`config.mk`:
```
export PLATFORM = ihp-sg13g2
export DESIGN_NAME = alu_ctrl_seq_flat
export DESIGN_NICKNAME = d
export VERILOG_FILES = /design/src/rtl/alu_ctrl_pkg.sv /design/src/rtl/alu_ctrl_seq_if.sv /design/src/rtl/alu_ctrl_decode.sv /design/src/rtl/alu_ctrl_seq.sv /design/src/flat_wrapper.sv
export SDC_FILE = /design/constraint.sdc
export NUM_CORES = 1
export LEC_CHECK = 0
export BUFFER_PORTS_ARGS = -buffer_cell sg13g2_buf_2
export CORE_AREA = 22 22 85 88
export DETAILED_ROUTE_END_ITERATION = 8
export DIE_AREA = 0 0 107 110
export SYNTH_ARGS = -nofsm -noshare
export SYNTH_HDL_FRONTEND = slang
export SYNTH_SLANG_ARGS = --single-unit
```
`constraint.sdc`:
```
create_clock -name clk -period 1.2 [get_ports clk]
set_input_delay 0.24 -clock clk [delete_from_list [all_inputs] [get_ports clk]]
set_output_delay 0.24 -clock clk [all_outputs]
set_load 0.1 [all_outputs]
```
`src/rtl/alu_ctrl_pkg.sv`:
```
// Shared types and constants for the ALU control sequencer: FSM states,
// instruction-class encodings and ALU control codes.
package alu_ctrl_pkg;

  typedef enum logic [1:0] {
    S_IDLE = 2'd0,
    S_WAIT = 2'd1,
    S_OUT  = 2'd2
  } state_t;

  localparam logic [1:0] OP_RTYPE  = 2'b00;
  localparam logic [1:0] OP_BRANCH = 2'b01;
  localparam logic [1:0] OP_LDST   = 2'b10;
  localparam logic [1:0] OP_MULTI  = 2'b11;

  localparam logic [3:0] ALU_ADD = 4'd0;
  localparam logic [3:0] ALU_SUB = 4'd1;
  localparam logic [3:0] ALU_AND = 4'd2;
  localparam logic [3:0] ALU_OR  = 4'd3;
  localparam logic [3:0] ALU_XOR = 4'd4;
  localparam logic [3:0] ALU_SLL = 4'd5;
  localparam logic [3:0] ALU_SRL = 4'd6;
  localparam logic [3:0] ALU_SLT = 4'd7;
  localparam logic [3:0] ALU_MUL = 4'd8;
  localparam logic [3:0] ALU_DIV = 4'd9;

endpackage

```
`src/rtl/alu_ctrl_seq_if.sv`:
```
// Request/response handshake bundle between a requester and the ALU control sequencer.
interface alu_ctrl_seq_if #(
  parameter int OPC_W = 4,
  parameter int CNT_W = 4
);
  logic             in_valid;
  logic             in_ready;
  logic [1:0]       alu_op;
  logic [OPC_W-1:0] opcode;
  logic             out_valid;
  logic             out_ready;
  logic [CNT_W-1:0] alu_cnt;
  logic             illegal;
  logic             busy;

  modport master (
    output in_valid, alu_op, opcode, out_ready,
    input  in_ready, out_valid, alu_cnt, illegal, busy
  );

  modport slave (
    input  in_valid, alu_op, opcode, out_ready,
    output in_ready, out_valid, alu_cnt, illegal, busy
  );
endinterface

```
`src/rtl/alu_ctrl_decode.sv`:
```
// Pure combinational decode of (alu_op, opcode) into ALU code, multi-cycle flag
// and illegal flag; unmatched combinations fall back to ADD as single-cycle.
module alu_ctrl_decode
  import alu_ctrl_pkg::*;
#(
  parameter int OPC_W = 4,
  parameter int CNT_W = 4
) (
  input  logic [1:0]       alu_op,
  input  logic [OPC_W-1:0] opcode,
  output logic [CNT_W-1:0] code,
  output logic             multi,
  output logic             illegal
);

  logic [31:0] w_opc;
  logic [3:0]  w_code;

  assign w_opc = 32'(opcode);

  always_comb begin
    w_code  = ALU_ADD;
    multi   = 1'b0;
    illegal = 1'b0;
    case (alu_op)
      OP_LDST:   w_code = ALU_ADD;
      OP_BRANCH: w_code = ALU_SUB;
      OP_RTYPE: begin
        // R-type function opcodes 2..9 map linearly onto codes 0..7
        if (w_opc >= 32'd2 && w_opc <= 32'd9) begin
          w_code = 4'(w_opc - 32'd2);
        end else begin
          illegal = 1'b1;
        end
      end
      OP_MULTI: begin
        if (w_opc == 32'd0) begin
          w_code = ALU_MUL;
          multi  = 1'b1;
        end else if (w_opc == 32'd1) begin
          w_code = ALU_DIV;
          multi  = 1'b1;
        end else begin
          illegal = 1'b1;
        end
      end
      default: illegal = 1'b1;
    endcase
  end

  assign code = CNT_W'(w_code);

endmodule

```
`src/rtl/alu_ctrl_seq.sv`:
```
// ALU control sequencer: registers the decode of each accepted request and presents it
// with valid/ready; MUL/DIV wait MC_LAT cycles, back-to-back single-cycle ops run at 1/cycle.
module alu_ctrl_seq
  import alu_ctrl_pkg::*;
#(
  parameter int OPC_W  = 4,
  parameter int CNT_W  = 4,
  parameter int MC_LAT = 4
) (
  input  logic          clk,
  input  logic          rst,
  alu_ctrl_seq_if.slave bus
);

  state_t           r_state;
  state_t           w_state_nxt;
  logic [7:0]       r_cnt;
  logic [CNT_W-1:0] r_alu_cnt;
  logic             r_illegal;

  logic [CNT_W-1:0] w_code;
  logic             w_multi;
  logic             w_illegal;
  logic             w_in_ready;
  logic             w_accept;

  alu_ctrl_decode #(
    .OPC_W (OPC_W),
    .CNT_W (CNT_W)
  ) u_decode (
    .alu_op  (bus.alu_op),
    .opcode  (bus.opcode),
    .code    (w_code),
    .multi   (w_multi),
    .illegal (w_illegal)
  );

  // OUT can take a new request in the same cycle its result is consumed
  assign w_in_ready = (r_state == S_IDLE) || ((r_state == S_OUT) && bus.out_ready);
  assign w_accept   = bus.in_valid && w_in_ready;

  always_comb begin
    w_state_nxt = r_state;
    case (r_state)
      S_IDLE: begin
        if (w_accept) w_state_nxt = w_multi ? S_WAIT : S_OUT;
      end
      S_WAIT: begin
        if (r_cnt == 8'd0) w_state_nxt = S_OUT;
      end
      S_OUT: begin
        if (bus.out_ready) begin
          if (w_accept) w_state_nxt = w_multi ? S_WAIT : S_OUT;
          else          w_state_nxt = S_IDLE;
        end
      end
      default: w_state_nxt = S_IDLE;
    endcase
  end

  always_ff @(posedge clk) begin
    if (rst) begin
      r_state   <= S_IDLE;
      r_cnt     <= 8'd0;
      r_alu_cnt <= '0;
      r_illegal <= 1'b0;
    end else begin
      r_state <= w_state_nxt;
      if (w_accept) begin
        r_alu_cnt <= w_code;
        r_illegal <= w_illegal;
        r_cnt     <= w_multi ? 8'(MC_LAT - 1) : 8'd0;
      end else if ((r_state == S_WAIT) && (r_cnt != 8'd0)) begin
        r_cnt <= r_cnt - 8'd1;
      end
    end
  end

  assign bus.in_ready  = w_in_ready;
  assign bus.out_valid = (r_state == S_OUT);
  assign bus.alu_cnt   = r_alu_cnt;
  assign bus.illegal   = r_illegal;
  assign bus.busy      = (r_state != S_IDLE);

endmodule

```
`src/flat_wrapper.sv`:
```
// flat-port wrapper written by rule: the top's interface ports become plain ports
module alu_ctrl_seq_flat import alu_ctrl_pkg::*;
#(
  parameter int OPC_W  = 4,
  parameter int CNT_W  = 4,
  parameter int MC_LAT = 4
)
  (clk, rst, bus_in_valid, bus_alu_op, bus_opcode, bus_out_ready, bus_in_ready, bus_out_valid, bus_alu_cnt, bus_illegal, bus_busy);
  alu_ctrl_seq_if #(.OPC_W(OPC_W), .CNT_W(CNT_W)) bus_i ();
  input  logic clk;
  input  logic rst;
  input wire logic [$bits(bus_i.in_valid)-1:0] bus_in_valid;
  input wire logic [$bits(bus_i.alu_op)-1:0] bus_alu_op;
  input wire logic [$bits(bus_i.opcode)-1:0] bus_opcode;
  input wire logic [$bits(bus_i.out_ready)-1:0] bus_out_ready;
  output wire logic [$bits(bus_i.in_ready)-1:0] bus_in_ready;
  output wire logic [$bits(bus_i.out_valid)-1:0] bus_out_valid;
  output wire logic [$bits(bus_i.alu_cnt)-1:0] bus_alu_cnt;
  output wire logic [$bits(bus_i.illegal)-1:0] bus_illegal;
  output wire logic [$bits(bus_i.busy)-1:0] bus_busy;
  assign bus_i.in_valid = bus_in_valid;
  assign bus_i.alu_op = bus_alu_op;
  assign bus_i.opcode = bus_opcode;
  assign bus_i.out_ready = bus_out_ready;
  assign bus_in_ready = bus_i.in_ready;
  assign bus_out_valid = bus_i.out_valid;
  assign bus_alu_cnt = bus_i.alu_cnt;
  assign bus_illegal = bus_i.illegal;
  assign bus_busy = bus_i.busy;
  alu_ctrl_seq #(.OPC_W(OPC_W), .CNT_W(CNT_W), .MC_LAT(MC_LAT)) u_core (.clk(clk), .rst(rst), .bus(bus_i));
endmodule
```
==> reports/metrics.cfg, run 1 <==
[grt]
grt_first_pass_wirelength_mm=4.34
grt-ovfl-total=0
grt_usage_pct=3.56
grt_max_degree=8
grt_pass1_vias=760
antenna_found_initial=0

[clocking]
ctsHtreeMaxLevel=2
cts_buffers=5
cts_tree=done
root_buffer=buf_2
clock-sinks=15
clk_path_buf_depth=2
cts_hold_buf=0
clk_pin_slew_ns=0.05
cts.repair.resized=0
cts_setup_buffers=0
clock_latency_ns=0.18

[floorplanning]
die_area_um2=11800
start_util_pct=38.2
core_um2=4040
well_tap_count=0
rows=17
die_w_um=107
io_pins=18
die_height_um=110

[timing]
slew_violations=0
drv_fanout=0
fin_skew_ns=0.00616
tightest_slew_ns=0.220
fmax_mhz=975
fin_crit_sh_pct=85.5
period_minus_slack_ns=1.03
fin_setup_tns_ns=0
max_slew_margin_pct=91.2
layout_setup_ws_ns=0.174
setup_viol=0
fin_hold_ws_ns=0.205
final_hold_viol_count=0
rsz0062_at_grt=no

[synthesis]
avgSynthCellArea_um2=15.7
yosysSeqAreaShare_pct=47.6
synthDistinctLibCells=22
synth_area_leader_cell=dfrbpq_1
synth_top_cells_by_count=dfrbpq_1, a21oi_1, nand2_1
netlist.area_leader.share_pct=47.6
synth_cells=98
syn_area_um2=1540
synth_ff_type=dfrbpq_1
synth.most_common_cell=dfrbpq_1
synth_warnings=1
ys_seq_elements=15
netlist_top_cells_area=dfrbpq_1, a21oi_1, nand2_1

[route]
route.metal4.wl_um=51
wl_metal2_mm=1.49
drc=0
drtPass1Iterations=4
wl_per_cell_um=19.9
wl_mm=2.70
dr_total_vias=730
viasPerCell=5.37
drt_iter0_markers=45
ant_nets=0
route.metal3.wl_mm=1.16

[cells_and_area]
regArea_um2=735
nFillCells=256
drive_gt1_share_pct=22.1
area_growth_pct=19.8
antenna_cells=0
final_cell_count_no_fill=136
nets=147
multi_input_area_um2=762

[worst_setup_path]
worstPathArrival_ns=0.79
cp-start-kind=flop
required_ns=0.96
worstSetupEndpointType=output pin
critPathKind=reg2out
path_max_fanout=5

[pwr]
p_leak_nw=142
peakVddDrop_uv=6350
p_per_area_nw_per_um2=557
finalPower_mw=1.03

[status]
status=finished, final reports clean

[place]
dp_hpwl_mm=2.21
portBuffers=17
finalWeightedCongestion=0.529
dpl_worst_slack_ns=0.166
dp_cells=130

[min_path]
hp-class=in2reg

[flow_run]
drv_cap=0

## path summary, 6_finish.rpt
path / start / end / slack (ns) / cells after the start
worst min register to register: u_core.bus.alu_cnt[2] / u_core.bus.alu_cnt[2] / 0.30 / 2
worst max-delay path: u_core.r_state[1] / bus_in_ready / 0.17 / 3
worst max register to register: u_core.r_state[0] / u_core.r_cnt[6] / 0.23 / 4
worst min-delay path: rst / u_core.r_cnt[0] / 0.20 / 2
## worst max-delay path: stages (launching register included)
cell and delay (ns):
dfrbpq_1 0.23, nand2b_2 0.09, nor2b_2 0.10, buf_2 0.19
## final cells by class
cell class	instances	share of cell area, %
clock buffer	5	2.46
inverter	4	1.18
clock inverter	1	0.295
tie	15	5.89
multi-input combinational	77	41.3
timing repair buffer	19	9.14
sequential	15	39.8
## state kept, by name, summed over array words and instances (netlist names)
signal and count:
u_core.bus.alu_cnt 4, u_core.r_cnt 8, u_core.r_state 2, u_core.bus.illegal 1
## power breakdown
group          switching, mW  internal, mW
Clock                  0.106        0.0846
Sequential           0.00683         0.691
Combinational         0.0984        0.0417
## cells by family after synthesis
| group | share of synthesized area [%] |
|---|---|
| and+or+nand+nor | 32.2 |
| DFF | 47.6 |
| AOI/OAI and AO/OA | 16.7 |
| buffers and inverters | 2.94 |
| other | 0.471 |
## stage by stage
step / utilization, % / area, µm²
CTS: 45.7 / 1850
detailed placement: 44.5 / 1800
global route: 45.7 / 1850
finish: 45.7 / 1850
floorplan: - / 1650
global placement: 44.5 / 1800
## metal layers
| layer | up-vias | global-route usage [%] | part of all wire, % |
|---|---|---|---|
| Metal5 | - | 0 | 0 |
| Metal4 | 0 | 0 | 1.9 |
| Metal3 | 9 | 5.96 | 43 |
| Metal2 | 304 | 8.54 | 55 |
| Metal1 | 417 | - | - |
## layout by cell type, fill, tap and decap left out
master	count
nor2b_1	3
nand4_1	3
nor2b_2	3
or2_1	5
nand2_1	12
nand2b_2	2
a21oi_1	13
nor3_1	2
nor4_2	2
nand3b_1	2
inv_1	5
nand2b_1	5
a221oi_1	4
nor2_1	4
buf_1	2
o21ai_1	9
dfrbpq_1	15
and2_1	3
nand3_1	3
buf_2	22
nor3_2	1
tiehi	15
or3_1	1
Note: power is estimated with default switching activity, not from simulation.
==> run 2, diff against run 1 <==
--- a/config.mk
+++ b/config.mk
@@ -5,10 +5,12 @@
 export SDC_FILE = /design/constraint.sdc
 export NUM_CORES = 1
 export LEC_CHECK = 0
+export ABC_AREA = 1
 export BUFFER_PORTS_ARGS = -buffer_cell sg13g2_buf_2
 export CORE_AREA = 22 22 85 88
 export DETAILED_ROUTE_END_ITERATION = 8
 export DIE_AREA = 0 0 107 110
+export REMOVE_ABC_BUFFERS = 1
 export SYNTH_ARGS = -nofsm -noshare
 export SYNTH_HDL_FRONTEND = slang
 export SYNTH_SLANG_ARGS = --single-unit
==> run 2 against run 1 <==
Via count increased by 8.9%. Non-clock buffer count increased by 10. Critical path type is now reg2reg. Largest power group unchanged. Cell count grew 18%. Clock skew about the same.
==> reports/metrics.cfg, run 2 <==
[place]
dp_hpwl_mm=2.25  ; was 2.21 mm
dpl_worst_slack_ns=0.0470  ; was 0.166 ns
finalWeightedCongestion=0.472  ; was 0.529
portBuffers=17  ; unchanged

[worst_setup_path]
worstSetupEndpointType=flop  ; was output pin
worstRegToRegCells=8  ; was 4
cp-start-kind=flop  ; unchanged
setup.worst_path.end=u_core.r_cnt[3]  ; was bus_in_ready
worstPathArrival_ns=1.15  ; was 0.79 ns
timing.reg2reg.setup_slack_ns=0.11  ; was 0.23 ns
critPathKind=reg2reg  ; was reg2out
path_max_fanout=8  ; was 5
required_ns=1.25  ; was 0.96 ns
timing.rr.start=u_core.r_cnt[0]  ; was u_core.r_state[0]
timing.rr.end=u_core.r_cnt[3]  ; was u_core.r_cnt[6]
cp-startpoint=u_core.r_cnt[0]  ; was u_core.r_state[1]

[pwr]
p_per_area_nw_per_um2=562  ; was 557 nW/µm²
p_int_mw=0.837  ; was 0.817 mW
share_seq_of_total_power_pct=64.5  ; was 67.8%
p_leak_nw=137  ; was 142 nW
pwr-share-comb_pct=18.1  ; was 13.6%
switchingPower_mw=0.252  ; was 0.211 mW
clock_power_share_pct=17.4  ; was 18.6%
finalPower_mw=1.09  ; was 1.03 mW
peakVddDrop_uv=3730  ; was 6350 µV
switching_share_pct=23.1  ; was 20.5%

[clocking]
cts_buffers=5  ; unchanged
cts_hold_buf=0  ; unchanged
clock-sinks=15  ; unchanged
clock_latency_ns=0.18  ; about the same
clk_path_buf_depth=2  ; unchanged
cts_tree=done  ; unchanged
cts_setup_buffers=0  ; unchanged
clk_pin_slew_ns=0.05  ; about the same
root_buffer=buf_2  ; unchanged
ctsHtreeMaxLevel=2  ; unchanged
cts.repair.resized=0  ; unchanged

[min_path]
hp-class=in2reg  ; unchanged

[grt]
grt_pass1_vias=790  ; was 760
grt_first_pass_wirelength_mm=4.51  ; was 4.34 mm
grt_usage_pct=3.57  ; was 3.56%
metal2_usage_pct=10.5  ; was 8.54%
grt-busiest-layer=Metal2  ; unchanged
grt_max_degree=9  ; was 8
antenna_found_initial=0  ; unchanged
grt-ovfl-total=0  ; unchanged
use_metal3_pct=4.49  ; was 5.96%
grtUsagemetal4_pct=0  ; unchanged

[cells_and_area]
antenna_cells=0  ; unchanged
largest_register_ffs=8  ; unchanged
drive_gt1_share_pct=16.1  ; was 22.1%
top_register=u_core.r_cnt  ; unchanged
regArea_um2=735  ; unchanged
area_growth_pct=24.3  ; was 19.8%
multi_input_area_um2=715  ; was 762 µm²
nFillCells=255  ; was 256
layout_commonest_cell=buf_2  ; unchanged
nets=172  ; was 147
layout_common_cells=buf_2, inv_1, nor2_1  ; was buf_2, dfrbpq_1, tiehi

[timing]
fmax_mhz=916  ; was 975 MHz
tightest_slew_ns=0.223  ; was 0.220 ns
setup_viol=0  ; unchanged
fin_setup_tns_ns=0  ; unchanged
final_hold_viol_count=0  ; unchanged
period_minus_slack_ns=1.09  ; was 1.03 ns
max_slew_margin_pct=91.1  ; was 91.2%
slew_violations=0  ; unchanged
fin_crit_sh_pct=90.9  ; was 85.5%
fin_skew_ns=0.00589  ; was 0.00616 ns
layout_setup_ws_ns=0.109  ; was 0.174 ns
drv_fanout=0  ; unchanged

[synthesis]
synth_ff_type=dfrbpq_1  ; unchanged
ys_seq_elements=15  ; unchanged
synth_top_cells_by_count=inv_1, nor2_1, dfrbpq_1  ; was dfrbpq_1, a21oi_1, nand2_1
synth_cells=114  ; was 98
yosysSeqAreaShare_pct=47.2  ; was 47.6%
avgSynthCellArea_um2=13.7  ; was 15.7 µm²
syn_area_um2=1560  ; was 1540 µm²
synthDistinctLibCells=19  ; was 22
netlist.area_leader.share_pct=47.2  ; was 47.6%
synth_warnings=1  ; unchanged
netlist_top_cells_area=dfrbpq_1, a21oi_1, nand3_1  ; was dfrbpq_1, a21oi_1, nand2_1
synth_area_leader_cell=dfrbpq_1  ; unchanged

[floorplanning]
start_util_pct=38.6  ; was 38.2%
die_height_um=110  ; unchanged
die_w_um=107  ; unchanged
core_um2=4040  ; unchanged
rows=17  ; unchanged
die_area_um2=11800  ; unchanged
io_pins=18  ; unchanged
well_tap_count=0  ; unchanged

[status]
status=finished, final reports clean  ; unchanged

[route]
route.metal4.wl_um=27  ; was 51 µm
wl_metal2_mm=1.73  ; was 1.49 mm
wl_mm=2.77  ; was 2.70 mm
drc=0  ; unchanged
dr_total_vias=795  ; was 730
ant_nets=0  ; unchanged
drt_iter0_markers=63  ; was 45
drtPass1Iterations=4  ; unchanged
viasPerCell=4.94  ; was 5.37
route.metal3.wl_mm=1.02  ; was 1.16 mm
wl_per_cell_um=17.2  ; was 19.9 µm

[flow_run]
drv_cap=0  ; unchanged

[run 2: cell count changes after synthesis, moves of 4 or more]
| cell | previous run | this run |
|---|---|---|
| a221oi_1 | 4 | 0 |
| inv_1 | 4 | 16 |
| nand3_1 | 3 | 13 |
| nor2_1 | 4 | 16 |
| nor2b_1 | 5 | 0 |
| or2_1 | 5 | 0 |
[run 2: area by class of cell]
class | instances | share of cell area (%)
flip-flops and latches | 15 | 37.9
multi-input cells | 80 | 36.9
repair buffers | 29 | 12.5
tie cells | 15 | 5.62
inverters | 16 | 4.49
clock buffers | 5 | 2.34
clock inverters | 1 | 0.281
[run 2: cells by family (layout without fill, tap and decap cells)]
| kind of cell | count (synthesis) | after routing | share of synthesized area [%] |
|---|---|---|---|
| buffers and inverters | 18 | 51 | 6.52 |
| AND/OR/NAND/NOR | 55 | 55 | 29.9 |
| flip-flops | 15 | 15 | 47.2 |
| other | 1 | 15 | 0.466 |
| AO/OA/AOI/OAI | 22 | 22 | 13.1 |
| XOR/XNOR | 3 | 3 | 2.79 |
[run 2: critical path, stage by stage (launching register included)]
cell      delay, ns
dfrbpq_1       0.21
nor2_2         0.11
nand3_1        0.14
nor2b_2        0.07
nand3_1        0.12
nand2_2        0.11
buf_1          0.09
nand2_1        0.05
a21oi_1        0.06
[run 2: worst min-delay path by stage]
stage                         start                     to  cells after the start  slack, ns
finish                          rst  u_core.bus.alu_cnt[1]                      2       0.20
global route                    rst  u_core.bus.alu_cnt[2]                      2       0.19
CTS                             rst  u_core.bus.alu_cnt[1]                      2       0.19
detailed placement  u_core.r_cnt[7]        u_core.r_cnt[7]                      2       0.29
global placement    u_core.r_cnt[3]        u_core.r_cnt[3]                      2       0.29
floorplan           u_core.r_cnt[7]        u_core.r_cnt[7]                      2       0.27
[run 2: power by group through the flow]
stage	sequential [mW]	clock, mW	combinational, mW
global placement	0.711	0	0.184
floorplan	0.735	0	0.110
detailed placement	0.712	0	0.188
global route	0.702	0.220	0.216
CTS	0.702	0.202	0.188
finish	0.702	0.190	0.197
[run 2: per-layer routing]
metal	part of all wire, %	up-vias
Metal1	-	466
Metal2	62	323
Metal3	37	6
Metal4	0.97	0
Metal5	0	-
[run 2: per-stage QoR]
step	hold slack (ns)	util (%)	area, µm²	instances
3_3_place_gp	0.288	45.8	1850	150
6_report	0.198	48.0	1940	161
5_1_grt	0.190	48.0	1940	161
3_5_place_dp	0.289	45.8	1850	150
4_1_cts	0.194	47.1	1900	156
2_1_floorplan	0.269	-	1650	126
==> run 3, diff against run 2 <==
--- a/config.mk
+++ b/config.mk
@@ -7,10 +7,9 @@
 export LEC_CHECK = 0
 export ABC_AREA = 1
 export BUFFER_PORTS_ARGS = -buffer_cell sg13g2_buf_2
-export CORE_AREA = 22 22 85 88
+export CORE_MARGIN = 22
+export CORE_UTILIZATION = 40
 export DETAILED_ROUTE_END_ITERATION = 8
-export DIE_AREA = 0 0 107 110
-export REMOVE_ABC_BUFFERS = 1
 export SYNTH_ARGS = -nofsm -noshare
 export SYNTH_HDL_FRONTEND = slang
 export SYNTH_SLANG_ARGS = --single-unit
==> run 3 against run 2 <==
Clock power rose by 6%. Utilization is 4.6 points higher. Non-clock buffer count up 2. Clock skew up 0.0017 ns. Largest power group unchanged.
==> reports/metrics.cfg, run 3 (synthesis gave the netlist of run 2 again) <==
[floorplanning]
die_height_um=106  ; was 110 µm
core_um2=3740  ; was 4040 µm²
well_tap_count=0  ; unchanged
die_area_um2=11300  ; was 11,800 µm²
die_w_um=106  ; was 107 µm
io_pins=18  ; unchanged
start_util_pct=41.6  ; was 38.6%
rows=16  ; was 17

[clocking]
clk_path_buf_depth=2  ; unchanged
clk_pin_slew_ns=0.05  ; about the same
clock_latency_ns=0.19  ; was 0.18 ns
cts_buffers=5  ; unchanged
ctsHtreeMaxLevel=2  ; unchanged
cts_tree=done  ; unchanged
clock-sinks=15  ; unchanged
root_buffer=buf_2  ; unchanged

[route]
route.metal3.wl_mm=1.22  ; was 1.02 mm
ant_nets=0  ; unchanged
viasPerCell=5.21  ; was 4.94
dr_total_vias=849  ; was 795
drc=0  ; unchanged
route.metal4.wl_um=34  ; was 27 µm
wl_per_cell_um=18.0  ; was 17.2 µm
drtPass1Iterations=4  ; unchanged
drt_iter0_markers=47  ; was 63
wl_mm=2.93  ; was 2.77 mm
wl_metal2_mm=1.68  ; was 1.73 mm

[cells_and_area]
drive_gt1_share_pct=19.6  ; was 16.1%
area_growth_pct=26.2  ; was 24.3%
layout_commonest_cell=buf_2  ; unchanged
final_cell_count_no_fill=163  ; was 161
fin_util_pct=52.5  ; was 48.0%
layout_common_cells=buf_2, inv_1, nor2_1, tiehi  ; was buf_2, inv_1, nor2_1
stdcell_area_um2=1970  ; was 1940 µm²
nets=174  ; was 172
multi_input_area_um2=722  ; was 715 µm²
regArea_um2=738  ; was 735 µm²
top_register=u_core.r_cnt  ; unchanged
antenna_cells=0  ; unchanged
largest_register_ffs=8  ; unchanged
nFillCells=240  ; was 255

[pwr]
p_per_area_nw_per_um2=562  ; about the same
finalPower_mw=1.11  ; was 1.09 mW
peakVddDrop_uv=2190  ; was 3730 µV
p_leak_nw=115  ; was 137 nW

[worst_setup_path]
path_max_fanout=8  ; unchanged
worstRegToRegCells=8  ; unchanged
worstSetupEndpointType=flop  ; unchanged
timing.reg2reg.setup_slack_ns=0.08  ; was 0.11 ns
worstPathArrival_ns=1.18  ; was 1.15 ns
required_ns=1.27  ; was 1.25 ns
cp-start-kind=flop  ; unchanged
critPathKind=reg2reg  ; unchanged

[place]
dp_hpwl_mm=2.29  ; was 2.25 mm
dp_cells=150  ; unchanged
dpl_worst_slack_ns=0.0527  ; was 0.0470 ns
placed_area_um2=1850  ; about the same
portBuffers=17  ; unchanged
finalWeightedCongestion=0.498  ; was 0.472

[timing]
slew_violations=0  ; unchanged
fmax_mhz=895  ; was 916 MHz
fin_crit_sh_pct=93.1  ; was 90.9%
drv_fanout=0  ; unchanged
rsz0062_at_grt=yes
tightest_slew_ns=0.222  ; was 0.223 ns
setup_viol=0  ; unchanged
period_minus_slack_ns=1.12  ; was 1.09 ns
final_hold_viol_count=0  ; unchanged
layout_setup_ws_ns=0.0828  ; was 0.109 ns
max_slew_margin_pct=91.1  ; about the same
fin_skew_ns=0.00760  ; was 0.00589 ns

[grt]
grt_usage_pct=3.85  ; was 3.57%
grt_first_pass_wirelength_mm=4.56  ; was 4.51 mm
grt_pass1_vias=817  ; was 790
grt-ovfl-total=0  ; unchanged
grt_max_degree=9  ; unchanged
antenna_found_initial=0  ; unchanged

[min_path]
worstHoldPathCells=2  ; unchanged
hp-class=in2reg  ; unchanged

[flow_run]
drv_cap=0  ; unchanged

[status]
status=finished, final reports clean  ; unchanged

## run 3: cell count changes in the layout (fill, tap and decap cells not counted), sizes merged
| cell | before | now |
|---|---|---|
| buf | 34 | 36 |
## run 3: layer usage
metal	share of wire, %	up-vias	track usage [%]
Metal3	41	6	5.97
Metal5	0	-	0
Metal4	1.2	0	0.0444
Metal1	-	473	-
Metal2	57	370	9.95
## run 3: per-stage QoR
stage / hold slack, ns / setup TNS [ns]
floorplan: 0.269 / 0
global placement: 0.280 / 0
detailed placement: 0.284 / 0
CTS: 0.183 / 0
global route: 0.173 / -0.00714
finish: 0.188 / 0
## run 3: critical path: stages, from the launching register on
cell	delay (ns)
dfrbpq_2	0.21
nor2_2	0.10
nand3_1	0.14
nor2b_2	0.09
nand3_1	0.14
nand2_2	0.11
buf_1	0.09
nand2_1	0.05
a21oi_1	0.06
## run 3: final timing paths
| kind | start | to |
|---|---|---|
| worst max register to register | u_core.r_cnt[1] | u_core.r_cnt[3] |
| worst min-delay path | rst | u_core.r_cnt[5] |
| worst max-delay path | u_core.r_cnt[1] | u_core.r_cnt[3] |
| worst min register to register | u_core.r_cnt[7] | u_core.r_cnt[7] |
## run 3: where the power goes
group / total (mW) / switching, mW / internal, mW
sequential: 0.704 / 0.00733 / 0.696
combinational: 0.201 / 0.142 / 0.0589
clock: 0.201 / 0.116 / 0.0847
total: 1.11 / 0.266 / 0.840
## run 3: repair_timing
action                     CTS  global route
hold buffers                 0             0
setup endpoints to repair    0             5
gates resized for setup      0             4
setup buffers                0             7
## run 3: final cells by class
type	count	area share (%)
clock inverter	1	0.277
tie	15	5.54
clock buffer	5	2.31
multi-input combinational	80	36.7
timing repair buffer	31	13.2
sequential	15	37.5
inverter	16	4.43
